==> src/rtl/switch_pkg.sv <==
// switch_pkg: shared types and helpers for the 4-port switch
package switch_pkg;
  localparam int NUM_PORTS = 4;
  typedef struct packed {
    logic [3:0] target;
    logic [3:0] source;
  } hdr_t;
  typedef enum logic [2:0] {W_IDLE, W_LEN, W_PAYLOAD, W_DROP_LEN, W_DROP} wr_state_t;
  typedef enum logic [1:0] {R_IDLE, R_LEN, R_PAY} rd_state_t;
  function automatic logic is_onehot4(input logic [3:0] v);
    return v != 4'd0 && (v & (v - 4'd1)) == 4'd0;
  endfunction
endpackage

==> src/rtl/sf_fifo_mem.sv <==
// sf_fifo_mem: byte-wide register array with one write port and a combinational read port
module sf_fifo_mem #(
  parameter int DEPTH = 64,
  parameter int AW = $clog2(DEPTH)
) (
  input  logic          clk,
  input  logic          we,
  input  logic [AW-1:0] waddr,
  input  logic [7:0]    wdata,
  input  logic [AW-1:0] raddr,
  output logic [7:0]    rdata
);
  logic [7:0] mem [DEPTH];
  // storage write; contents need no reset because pointers gate every read
  always_ff @(posedge clk) begin
    if (we) mem[waddr] <= wdata;
  end
  assign rdata = mem[raddr];
endmodule

==> src/rtl/switch_port_ingress.sv <==
// switch_port_ingress: validates byte-serial packets and forwards good ones store-and-forward to the fabric
module switch_port_ingress
  import switch_pkg::*;
#(
  parameter int PORT_ID = 0,
  parameter int DEPTH = 64,
  parameter int MAX_LEN = 32
) (
  input  logic                 clk,
  input  logic                 rst,
  input  logic                 in_valid,
  input  logic [7:0]           in_data,
  output logic                 in_ready,
  output logic                 out_valid,
  output logic [7:0]           out_data,
  output logic                 out_sop,
  output logic                 out_eop,
  output logic [NUM_PORTS-1:0] out_dest,
  input  logic                 out_ready,
  output logic [7:0]           drop_cnt,
  output logic [7:0]           pkt_cnt
);
  localparam int AW = $clog2(DEPTH);
  localparam logic [AW:0] ONE = (AW+1)'(1);
  localparam logic [AW:0] OCC_MAX = (AW+1)'(DEPTH - MAX_LEN - 2);
  wr_state_t ws, ws_nx;
  rd_state_t rs, rs_nx;
  logic [AW:0] wr_ptr, commit_ptr, rd_ptr, occ;
  logic [7:0] remaining, rd_remaining, rd_byte;
  logic [3:0] dest_q;
  logic acc, hdr_ok, len_ok, last, we, commit, rewind, drop_inc, rd_hs;
  hdr_t hdr;
  assign hdr = hdr_t'(in_data);
  assign hdr_ok = is_onehot4(hdr.target) && hdr.source == 4'(1 << PORT_ID) && hdr.target != hdr.source;
  assign len_ok = in_data != 8'd0 && in_data <= 8'(MAX_LEN);
  assign last = remaining == 8'd1;
  assign occ = wr_ptr - rd_ptr;
  sf_fifo_mem #(.DEPTH(DEPTH), .AW(AW)) u_mem (
    .clk(clk),
    .we(we),
    .waddr(wr_ptr[AW-1:0]),
    .wdata(in_data),
    .raddr(rd_ptr[AW-1:0]),
    .rdata(rd_byte)
  );
  // state registers for both FSMs
  always_ff @(posedge clk) begin
    if (rst) begin
      ws <= W_IDLE;
      rs <= R_IDLE;
    end else begin
      ws <= ws_nx;
      rs <= rs_nx;
    end
  end
  // write FSM next state, advanced only on accepted bytes
  always_comb begin
    ws_nx = ws;
    if (acc) begin
      case (ws)
        W_IDLE:     ws_nx = hdr_ok ? W_LEN : W_DROP_LEN;
        W_LEN:      ws_nx = len_ok ? W_PAYLOAD : (in_data == 8'd0 ? W_IDLE : W_DROP);
        W_PAYLOAD:  ws_nx = last ? W_IDLE : W_PAYLOAD;
        W_DROP_LEN: ws_nx = in_data == 8'd0 ? W_IDLE : W_DROP;
        W_DROP:     ws_nx = last ? W_IDLE : W_DROP;
        default:    ws_nx = W_IDLE;
      endcase
    end
  end
  // write FSM outputs; a new packet starts only when a maximal packet is guaranteed to fit
  always_comb begin
    in_ready = ws != W_IDLE || occ <= OCC_MAX;
    acc = in_valid && in_ready;
    we = acc && ((ws == W_IDLE && hdr_ok) || (ws == W_LEN && len_ok) || ws == W_PAYLOAD);
    commit = acc && ws == W_PAYLOAD && last;
    rewind = acc && ws == W_LEN && !len_ok;
    drop_inc = rewind || (acc && ws == W_DROP_LEN);
  end
  // read FSM next state, advanced only on output handshakes
  always_comb begin
    rs_nx = rs;
    if (rd_hs) begin
      case (rs)
        R_IDLE:  rs_nx = R_LEN;
        R_LEN:   rs_nx = R_PAY;
        R_PAY:   rs_nx = rd_remaining == 8'd1 ? R_IDLE : R_PAY;
        default: rs_nx = R_IDLE;
      endcase
    end
  end
  // read FSM outputs; data is zeroed while idle so outputs read 0 out of reset
  always_comb begin
    out_valid = commit_ptr != rd_ptr;
    rd_hs = out_valid && out_ready;
    out_data = out_valid ? rd_byte : 8'd0;
    out_sop = out_valid && rs == R_IDLE;
    out_eop = out_valid && rs == R_PAY && rd_remaining == 8'd1;
    out_dest = !out_valid ? 4'd0 : rs == R_IDLE ? rd_byte[7:4] : dest_q;
  end
  // pointers, length counters and statistics
  always_ff @(posedge clk) begin
    if (rst) begin
      wr_ptr <= '0;
      commit_ptr <= '0;
      rd_ptr <= '0;
      remaining <= '0;
      rd_remaining <= '0;
      dest_q <= '0;
      drop_cnt <= '0;
      pkt_cnt <= '0;
    end else begin
      wr_ptr <= rewind ? commit_ptr : wr_ptr + (we ? ONE : '0);
      if (commit) commit_ptr <= wr_ptr + ONE;
      if (commit) pkt_cnt <= pkt_cnt + 8'd1;
      if (drop_inc && drop_cnt != 8'hff) drop_cnt <= drop_cnt + 8'd1;
      if (acc && (ws == W_LEN || ws == W_DROP_LEN)) remaining <= in_data;
      else if (acc && (ws == W_PAYLOAD || ws == W_DROP)) remaining <= remaining - 8'd1;
      rd_ptr <= rd_ptr + (rd_hs ? ONE : '0);
      if (rd_hs && rs == R_IDLE) dest_q <= rd_byte[7:4];
      if (rd_hs && rs == R_LEN) rd_remaining <= rd_byte;
      else if (rd_hs && rs == R_PAY) rd_remaining <= rd_remaining - 8'd1;
    end
  end
endmodule
==> config.mk <==
export PLATFORM = asap7
export DESIGN_NAME = switch_port_ingress
export DESIGN_NICKNAME = d
export VERILOG_FILES = /design/src/rtl/switch_pkg.sv /design/src/rtl/sf_fifo_mem.sv /design/src/rtl/switch_port_ingress.sv
export SDC_FILE = /design/constraint.sdc
export NUM_CORES = 1
export LEC_CHECK = 0
export ABC_CLOCK_PERIOD_IN_PS = 415
export CORE_MARGIN = 1.5
export CORE_UTILIZATION = 24
export CORNER = BC
export CTS_BUF_LIST = BUFx16f_ASAP7_75t_R
export CTS_CLUSTER_SIZE = 20
export DETAILED_ROUTE_END_ITERATION = 7
export DONT_BUFFER_PORTS = 1
export GPL_ROUTABILITY_DRIVEN = 1
export PLACE_DENSITY_LB_ADDON = 0.08
export SYNTH_ARGS = -nofsm -noshare
export SYNTH_HDL_FRONTEND = slang
export SYNTH_SLANG_ARGS = --single-unit
==> constraint.sdc <==
# times in ps, capacitances in fF
create_clock -name clk -period 415 [get_ports clk]
set_input_delay 62.25 -clock clk [delete_from_list [all_inputs] [get_ports clk]]
set_output_delay 62.25 -clock clk [all_outputs]
set_load 0.5 [all_outputs]
==> results of run 1 <==
-- critical path: cells and delay by family (launching register included) --
family / cells / cell delay (ps)
buffers and inverters: 3 / 58
AO/OA/AOI/OAI: 4 / 89
AND/OR/NAND/NOR: 4 / 73
flip-flops: 1 / 53
-- cells in the final DEF (no fill, tap or decap), types with 4 or more instances in the layout --
cell type / synthesis / layout
DFFHQNx1: 574 / 571
INVx1: 390 / 394
AND4x1: 312 / 312
NAND2x1: 302 / 298
OA211x2: 282 / 282
AOI21x1: 252 / 252
OR4x1: 228 / 228
OA21x2: 207 / 207
OR3x1: 192 / 191
AND3x1: 124 / 120
BUFx3: 36 / 112
AO21x1: 108 / 107
AND2x2: 57 / 57
OAI21x1: 43 / 43
BUFx6f: 4 / 41
BUFx16f: 0 / 39
NOR2x1: 38 / 37
OR2x2: 25 / 25
XNOR2x2: 17 / 17
BUFx12f: 0 / 17
BUFx2: 337 / 11
XOR2x2: 10 / 10
INVx2: 0 / 10
AO32x1: 14 / 9
BUFx4f: 1 / 8
OA31x2: 7 / 7
AO221x1: 7 / 7
AND5x1: 7 / 7
OR5x1: 7 / 7
AO32x2: 0 / 5
AO31x2: 5 / 5
OAI22x1: 4 / 4
AND3x2: 0 / 4
NAND2x2: 0 / 4
BUFx4: 0 / 4
-- registers in the layout, indices dropped and copies added (netlist names) --
name          flops
remaining         8
dest_q            4
wr_ptr            7
pkt_cnt           8
u_mem.mem       512
rd_ptr            7
ws                3
rs                2
commit_ptr        7
drop_cnt          8
rd_remaining      8
-- cells by family (layout without fill, tap and decap cells) --
logic type | Yosys count | after routing
compound gates | 938 | 938
flops | 574 | 574
buf+inv | 770 | 647
fa+ha+maj | 1 | 1
simple gates | 1296 | 1296
xor+xnor | 27 | 27
-- worst max-delay path by stage --
| stage | depth (start not counted) | start | endpoint | slack [ps] |
|---|---|---|---|---|
| 2_1_floorplan | 12 | rd_ptr[1] | out_dest[0] | 84 |
| 3_3_place_gp | 10 | rd_ptr[1] | u_mem.mem[25][4] | 34 |
| 3_5_place_dp | 9 | rd_ptr[0] | out_dest[3] | 33 |
| 4_1_cts | 9 | rd_ptr[1] | out_dest[0] | -13 |
| 5_1_grt | 10 | rd_ptr[1] | out_dest[0] | -16 |
| 6_report | 11 | rd_ptr[1] | out_dest[0] | -4 |
-- metrics by stage --
stage	setup TNS [ps]	hold slack, ps	cell area, sq um	utilization (%)	power (mW)
2_1_floorplan	0	34.3	445	-	3.55
3_3_place_gp	0	35.2	444	24.0	3.83
3_5_place_dp	0	35.4	444	24.0	3.82
4_1_cts	-106	0.382	464	25.1	5.50
5_1_grt	-127	6.98	466	25.2	5.63
6_report	-7.09	14.7	466	25.2	5.48
-- where the power goes --
part | internal, mW | leakage (nW) | total, mW | switching, mW
clock network | 0.848 | 13.0 | 1.68 | 0.831
logic | 0.602 | 250 | 1.54 | 0.942
registers | 2.20 | 83.4 | 2.26 | 0.0577
total | 3.65 | 346 | 5.48 | 1.83
-- layer usage --
metal	up-vias	track usage (%)
M1	12500	-
M7	-	0
M3	1216	17.3
M5	0	0.867
M4	76	1.46
M6	0	0
M2	20200	22.9
-- timing repair --
item | in CTS | in global routing
resized for setup | 60 | 19
setup buffers | 17 | 11
endpoints found under the hold margin | 19 | 0
hold buffers | 11 | 0
pin swaps | 20 | 16
gates cloned | 9 | 4
setup endpoints to repair | 14 | 12
-- area by class of cell --
| type | count | area (sq um) | share of cell area (%) |
|---|---|---|---|
| Clock buffer | 38 | 12.2 | 2.62 |
| Clock inverter | 18 | 1.05 | 0.225 |
| Inverter | 392 | 17.3 | 3.72 |
| Multi-Input combinational cell | 2262 | 232 | 49.9 |
| Sequential cell | 574 | 167 | 35.9 |
| Tap cell | 398 | 11.6 | 2.49 |
| Timing Repair Buffer | 197 | 23.5 | 5.06 |
| Timing Repair inverter | 2 | 0.175 | 0.0376 |
==> impl_metrics.env, run 1 <==
export IMPL_drv_cap=0
export IMPL_violations="negative setup slack"
export IMPL_grt_overflow_total=0
export IMPL_synth_nets=3618
export IMPL_start_util_pct=24.1
export IMPL_synth_compound_area_share_pct=23.7
export IMPL_worst_slack_ps=-4.08
export IMPL_grt_max_degree=59
export IMPL_grt_pass1_vias=28700
export IMPL_cp_data_arrival_time_ps=357
export IMPL_critical_path_max_stage_delay_ps=53
export IMPL_status="finished, violations left"
export IMPL_fp_dieH_um=46.1
export IMPL_wirelength_um=16300
export IMPL_tightest_slew_ps=211
export IMPL_drtIter0Drc=757
export IMPL_routed_top_layer="M5"
export IMPL_fillers=8135
export IMPL_synth_area_sq_um=445
export IMPL_path_max_fanout=9
export IMPL_wl_m3_um=7740
export IMPL_clk_insertion_delay_late_ps=69
export IMPL_io_buffer_count=0
export IMPL_fin_cells=3881
export IMPL_final_nets=3477
export IMPL_gp_congestion=0.559
export IMPL_worst_ep_required_time_ps=353
export IMPL_cts_made_buffers=36
export IMPL_max_slew_margin_rel_pct=34.1
export IMPL_skew_ps=7.91
export IMPL_dr_wl_m4_um=735
export IMPL_cts_sinks=574
export IMPL_fp_row_count=159
export IMPL_synth_cell_type_count=40
export IMPL_grt_pass1_wl_um=21800
export IMPL_r2r_cells=13
export IMPL_core_area_sq_mm=0.00185
export IMPL_whs_endpoint="u_mem.mem[50][2]"
export IMPL_power_density_mw_per_mm2=11800
export IMPL_synthAdderAreaFrac_pct=0.0295
export IMPL_drcViolationCount=0
export IMPL_r2r_end="u_mem.mem[21][5]"
export IMPL_synth_comb_area_leader="simple AND/OR/NAND/NOR gates"
export IMPL_drive_above_1_share_pct=25.6
export IMPL_clkTransAtPathRegs_ps=14
export IMPL_netlist_top_cells_count="DFFHQNx1 (574), INVx1 (390), BUFx2 (337)"
export IMPL_synth_xor_area_share_pct=0.973
export IMPL_yosysMostFrequentCell="DFFHQNx1"
export IMPL_wire_per_inst_um=4.20
export IMPL_crit_chain="BUFx6f > BUFx12f > BUFx4f > NAND2x1 > OA211x2 > OR3x1 > AND3x1 > OR3x1 > OA21x2 > AO21x2 > OA211x2"
export IMPL_syn_area_per_cell_sq_um=0.123
export IMPL_fmax_mhz=2390
export IMPL_finalMaxSlewViolations=0
export IMPL_viasPerCell=8.77
export IMPL_htreeDepth=2
export IMPL_hold_depth=2
export IMPL_wl_m2_um=7660
export IMPL_num_io_pins=44
export IMPL_syn_inst=3606
export IMPL_grt_total_usage_pct=8.77
export IMPL_critPathLaunchType="flip-flop"
export IMPL_synth_top_cell_area_share_pct=37.6
export IMPL_worstHoldStart="in_data[2]"
export IMPL_r2r_start="rd_ptr[0]"
export IMPL_setup_worst_path_end_class="output pin"
export IMPL_period_needed_ps=419
export IMPL_finalHoldViolCount=0
export IMPL_clockBufferDepth=3
export IMPL_n_antenna_cell=0
export IMPL_min_delay_path_class="input pin to flip-flop"
export IMPL_r2r_slack_ps=20
export IMPL_min_period_over_period_pct=101
export IMPL_ys_top_cells_by_area="DFFHQNx1 (38%), OA211x2 (7.4%), AND4x1 (7.2%)"
export IMPL_ir_worst_vdd_v=0.00523
export IMPL_synth_top_cell_by_area="DFFHQNx1"
export IMPL_yosys_warnings=1
export IMPL_ys_seq_area_share_pct=37.6
export IMPL_hpwl_um=10000
export IMPL_ys_seq_elements=574
export IMPL_setup_viol=3
export IMPL_dieArea_sq_mm=0.00212
export IMPL_synth_simple_gate_area_share_pct=27.4
export IMPL_dieWidth_um=46.1
export IMPL_rsz0062_at_grt="true"
export IMPL_dr_pass1_iters=4
export IMPL_syn2layout_area_growth_pct=4.67
export IMPL_crit_slowest_cell="DFFHQNx3"
export IMPL_crit_type="flip-flop to output pin"
export IMPL_num_vias=34000
export IMPL_power_leakage_nw=346
export IMPL_cts_tree="built"
export IMPL_ant_nets=0
export IMPL_post_place_ws_ps=33.2
export IMPL_dp_cells=3773
export IMPL_cts_root_buf="BUFx16f"
export IMPL_synth_flop_cell="DFFHQNx1"
export IMPL_async_reset_ff_share_pct=0
No activity file was read; power rests on OpenSTA's default activity.
==> run 2: changes to the inputs <==
--- a/config.mk
+++ b/config.mk
@@ -14,7 +14,6 @@
 export DETAILED_ROUTE_END_ITERATION = 7
 export DONT_BUFFER_PORTS = 1
 export GPL_ROUTABILITY_DRIVEN = 1
-export PLACE_DENSITY_LB_ADDON = 0.08
 export SYNTH_ARGS = -nofsm -noshare
 export SYNTH_HDL_FRONTEND = slang
 export SYNTH_SLANG_ARGS = --single-unit
==> run 2 against run 1 <==
Effect of this change:
- the flow still finishes with violations (negative setup slack)
- combinational power fell by 9%
- clock power fell by 5%
- cell area decreased by 1.6%
- total power fell by 4.1%
- highest routed layer unchanged
==> impl_metrics.env, run 2 (synthesis gave the netlist of run 1 again) <==
export IMPL_status="finished, violations left"
export IMPL_violations="negative setup slack"
export IMPL_post_place_ws_ps=50.9
export IMPL_skew_ps=7.78
export IMPL_fmax_mhz=2380
export IMPL_crit_type="flip-flop to output pin"
export IMPL_tns_ps=-11.6
export IMPL_worst_ep_required_time_ps=353
export IMPL_min_delay_path_class="input pin to flip-flop"
export IMPL_ant_nets=0
export IMPL_wirelength_um=12500
export IMPL_fp_dieH_um=46.1
export IMPL_drtIter0Drc=902
export IMPL_rsz0062_at_grt="true"
export IMPL_dieWidth_um=46.1
export IMPL_finalHoldViolCount=0
export IMPL_critPathLaunchType="flip-flop"
export IMPL_cts_made_buffers=35
export IMPL_hold_ws_ps=7.93
export IMPL_grt_total_usage_pct=6.77
export IMPL_max_slew_margin_rel_pct=54.8
export IMPL_hpwl_um=7640
export IMPL_clk_insertion_delay_late_ps=67
export IMPL_drcViolationCount=0
export IMPL_wire_per_inst_um=3.29
export IMPL_fin_cells=3808
export IMPL_largest_reg_flops=512
export IMPL_layout_commonest_cell="DFFHQNx1"
export IMPL_gp_congestion=0.560
export IMPL_viasPerCell=8.88
export IMPL_setup_worst_path_end_class="output pin"
export IMPL_period_needed_ps=420
export IMPL_clockBufferDepth=3
export IMPL_syn2layout_area_growth_pct=2.96
export IMPL_dieArea_sq_mm=0.00212
export IMPL_final_util_pct=24.8
export IMPL_min_period_over_period_pct=101
export IMPL_final_nets=3414
export IMPL_power_leakage_nw=336
export IMPL_ir_worst_vdd_v=0.00599
export IMPL_drv_cap=0
export IMPL_grt_pass1_vias=28400
export IMPL_n_antenna_cell=0
export IMPL_top_register="u_mem.mem"
export IMPL_final_cell_mix="DFFHQNx1 (571), INVx1 (393), AND4x1 (312)"
export IMPL_cts_sinks=574
export IMPL_power_density_mw_per_mm2=11500
export IMPL_drive_above_1_share_pct=23.8
export IMPL_dp_cells=3732
export IMPL_finalMaxSlewViolations=0
export IMPL_htreeDepth=2
export IMPL_worst_slack_ps=-5.12
export IMPL_cts_root_buf="BUFx16f"
export IMPL_grt_max_degree=68
export IMPL_placed_cell_area_sq_um=440
export IMPL_stdcell_area_sq_um=458
export IMPL_start_util_pct=24.1
export IMPL_tightest_slew_ps=145
export IMPL_setup_viol=5
export IMPL_core_area_sq_mm=0.00185
export IMPL_cp_data_arrival_time_ps=358
export IMPL_clkTransAtPathRegs_ps=16
export IMPL_total_power_mw=5.25
export IMPL_grt_overflow_total=0
export IMPL_num_io_pins=44
export IMPL_fp_row_count=159
export IMPL_cts_tree="built"
export IMPL_path_max_fanout=6
export IMPL_dr_pass1_iters=4
export IMPL_io_buffer_count=0
export IMPL_grt_pass1_wl_um=17900
export IMPL_num_vias=33800
run 2: cell types whose count changed in the layout (fill, tap and decap cells not counted), sizes merged:
| cell | change |
|---|---|
| BUF | -62 |
| CKINVDC | +1 |
| INV | -12 |
run 2: cell type report:
cell class,instances,area [sq um]
clock buffers,37,11.9
clock inverters,8,0.758
fillers,7801,1390
inverters,392,17.3
multi-input cells,2262,232
flip-flops and latches,574,167
well taps,398,11.6
repair buffers,136,16.9
repair inverters,1,0.0875
run 2: timing repair:
action                     CTS  global route
setup endpoints to repair   14            22
hold buffers                 8             0
cloned                       4             2
setup buffers               13             4
hold endpoints to repair    17             0
gates resized for setup     59            16
pin swaps                   12             9
run 2: where the power goes:
part	total, mW	switching [mW]	internal [mW]
registers	2.26	0.0585	2.20
logic	1.40	0.861	0.543
clock network	1.59	0.770	0.821
total	5.25	1.69	3.56
run 2: metal layers:
metal / track usage [%] / up-vias / routed length (um)
M1: - / 12400 / -
M2: 16.7 / 19100 / 4860
M3: 13.7 / 2230 / 6070
M4: 1.68 / 112 / 1410
M5: 0.806 / 0 / 187
M6: 0 / 0 / 0
M7: 0 / - / 0
run 2: worst paths after layout:
path,start,endpoint,slack (ps),cells after the start
worst max-delay path,rd_ptr[1],out_dest[1],-5,12
worst min-delay path,in_data[3],u_mem.mem[43][3],8,2
worst max register to register,rd_ptr[0],u_mem.mem[49][5],6,11
worst min register to register,u_mem.mem[41][6],u_mem.mem[41][6],36,1
run 2: critical path, cell delays in order, from the launching register on:
cell and delay [ps]:
DFFHQNx3 50, BUFx6f 15, BUFx6f 13, BUFx12f 14
BUFx12f 16, BUFx6f 13, NAND2x1 6, OA211x2 26
OR3x1 20, AND3x1 15, OR3x1 27, AO32x2 36
OA211x2 26
==> run 3: changes to the inputs <==
--- a/config.mk
+++ b/config.mk
@@ -5,7 +5,7 @@
 export SDC_FILE = /design/constraint.sdc
 export NUM_CORES = 1
 export LEC_CHECK = 0
-export ABC_CLOCK_PERIOD_IN_PS = 415
+export ABC_CLOCK_PERIOD_IN_PS = 400
 export CORE_MARGIN = 1.5
 export CORE_UTILIZATION = 24
 export CORNER = BC
==> constraint.sdc (replaced) <==
# times in ps, capacitances in fF
create_clock -name clk -period 400 [get_ports clk]
set_input_delay 60 -clock clk [delete_from_list [all_inputs] [get_ports clk]]
set_output_delay 60 -clock clk [all_outputs]
set_load 0.5 [all_outputs]
==> run 3 against run 2 <==
Effect of this change:
- the flow still finishes with violations (negative setup slack)
- hold slack better by 6.0 ps
- critical endpoint is now out_dest[0]
- flip-flop and latch count unchanged
- first-iteration DRC count up 0.11%
- clock power hardly changed
- clock skew fell by 0.48 ps
- sequential power grew 4%
- cell area grew 0.41%
- register-to-register slack worse by 5 ps
- via count increased by 0.97%
- critical path depth down 1
- combinational power is 6% higher
==> impl_metrics.env, run 3 (synthesis gave the netlist of run 1 again) <==
export IMPL_status="finished, violations left"
export IMPL_violations="negative setup slack"
export IMPL_regArea_sq_um=167
export IMPL_ir_worst_vdd_v=0.00665
export IMPL_path_max_fanout=15
export IMPL_routed_top_layer="M5"
export IMPL_hpwl_um=7610
export IMPL_cts_sinks=574
export IMPL_dieWidth_um=46.1
export IMPL_cp_data_arrival_time_ps=351
export IMPL_clockBufferDepth=3
export IMPL_placed_cell_area_sq_um=440
export IMPL_crit_chain="BUFx12f > BUFx12f > BUFx6f > NAND2x1 > OA211x2 > OA21x2 > AO21x1 > AO21x1 > OA21x2 > AO21x2 > OA211x2"
export IMPL_critical_path_max_stage_delay_ps=59
export IMPL_num_io_pins=44
export IMPL_cts_tree="built"
export IMPL_grt_max_degree=71
export IMPL_top_register="u_mem.mem"
export IMPL_gp_congestion=0.567
export IMPL_layout_commonest_cell="DFFHQNx1"
export IMPL_start_util_pct=24.1
export IMPL_crit_type="flip-flop to output pin"
export IMPL_final_cell_mix="DFFHQNx1 (571), INVx1 (400), AND4x1 (312)"
export IMPL_skew_ps=7.30
export IMPL_drive_above_1_share_pct=24.3
export IMPL_dr_pass1_iters=4
export IMPL_io_buffer_count=0
export IMPL_multi_input_area_sq_um=232
export IMPL_viasPerCell=8.91
export IMPL_wl_m3_um=6030
export IMPL_crit_slowest_cell="DFFHQNx3"
export IMPL_power_density_mw_per_mm2=11800
export IMPL_dieArea_sq_mm=0.00212
export IMPL_n_antenna_cell=0
export IMPL_grt_total_usage_pct=6.67
export IMPL_min_period_over_period_pct=103
export IMPL_power_leakage_nw=338
export IMPL_cts_root_buf="BUFx16f"
export IMPL_tightest_slew_ps=192
export IMPL_largest_reg_flops=512
export IMPL_setup_viol=12
export IMPL_ant_nets=0
export IMPL_clkTransAtPathRegs_ps=13
export IMPL_total_power_mw=5.45
export IMPL_fp_row_count=159
export IMPL_grt_overflow_total=0
export IMPL_cts_made_buffers=35
export IMPL_grt_pass1_vias=27900
export IMPL_max_slew_margin_rel_pct=40.1
export IMPL_dr_wl_m4_um=1350
export IMPL_clk_insertion_delay_late_ps=67
export IMPL_worst_ep_required_time_ps=340
export IMPL_rsz0062_at_grt="true"
export IMPL_critPathLaunchType="flip-flop"
export IMPL_min_delay_path_class="input pin to flip-flop"
export IMPL_worst_slack_ps=-11.1
export IMPL_finalMaxSlewViolations=0
export IMPL_syn2layout_area_growth_pct=3.37
export IMPL_final_nets=3434
export IMPL_drv_cap=0
export IMPL_drcViolationCount=0
export IMPL_htreeDepth=2
export IMPL_wirelength_um=12500
export IMPL_wire_per_inst_um=3.27
export IMPL_period_needed_ps=411
export IMPL_fillers=7665
export IMPL_wl_m2_um=4950
export IMPL_fp_dieH_um=46.1
export IMPL_tns_ps=-73.0
export IMPL_finalHoldViolCount=0
export IMPL_num_vias=34100
export IMPL_drtIter0Drc=903
export IMPL_core_area_sq_mm=0.00185
export IMPL_grt_pass1_wl_um=17700
export IMPL_stdcell_area_sq_um=460
export IMPL_setup_worst_path_end_class="output pin"
export IMPL_fmax_mhz=2430
==> run 3: cell types whose count changed in the layout (fill, tap and decap cells not counted), sizes merged <==
| cell | delta |
|---|---|
| INV | +7 |
| BUF | +18 |
==> run 3: what timing repair did <==
action | 4_1_cts | 5_1_grt
gates resized for setup | 49 | 22
gates cloned | 11 | 5
hold buffers | 11 | 0
pin swaps | 11 | 15
endpoints found under the setup margin | 12 | 37
hold endpoints to repair | 26 | 0
setup buffers | 16 | 7
==> run 3: power breakdown <==
part	switching (mW)	internal, mW
Clock	0.806	0.813
Combinational	0.906	0.581
Sequential	0.0605	2.28
Total	1.77	3.68
==> run 3: per-stage QoR <==
stage	hold WS [ps]	util, %	setup WS [ps]	cells
3_3_place_gp	35.1	23.8	33.8	3734
6_report	13.9	24.9	-11.1	3833
3_5_place_dp	35.3	23.8	33.6	3734
2_1_floorplan	34.3	-	71.5	3606
4_1_cts	0.283	24.8	-15.1	3822
5_1_grt	6.38	24.9	-18.0	3833
==> run 3: final timing paths <==
| kind | start | to | slack (ps) | depth (start not counted) |
|---|---|---|---|---|
| min reg2reg | u_mem.mem[41][1] | u_mem.mem[41][1] | 35 | 1 |
| max reg2reg | rd_ptr[1] | u_mem.mem[28][2] | 0.9 | 11 |
| min | in_data[5] | u_mem.mem[63][5] | 14 | 2 |
| max | rd_ptr[1] | out_dest[0] | -11 | 11 |
==> run 3: final cells by class <==
type	count	area share (%)
tap	398	2.52
timing repair buffer	156	4.12
timing repair inverter	1	0.0127
inverter	392	3.75
clock inverter	15	0.244
multi-input combinational	2262	50.5
clock buffer	35	2.44
sequential	574	36.4
==> run 3: worst max-delay path: cells and delay by family (launching register included) <==
family | cells | cell delay, ps
compound gates | 7 | 149
buf+inv | 3 | 53
flops | 1 | 59
simple gates | 1 | 5
==> run 3: metal layers <==
metal | track usage, % | vias to the layer above
M5 | 0.860 | 0
M1 | - | 12400
M3 | 13.2 | 2318
M6 | 0 | 0
M2 | 16.7 | 19200
M4 | 1.66 | 153
M7 | 0 | -
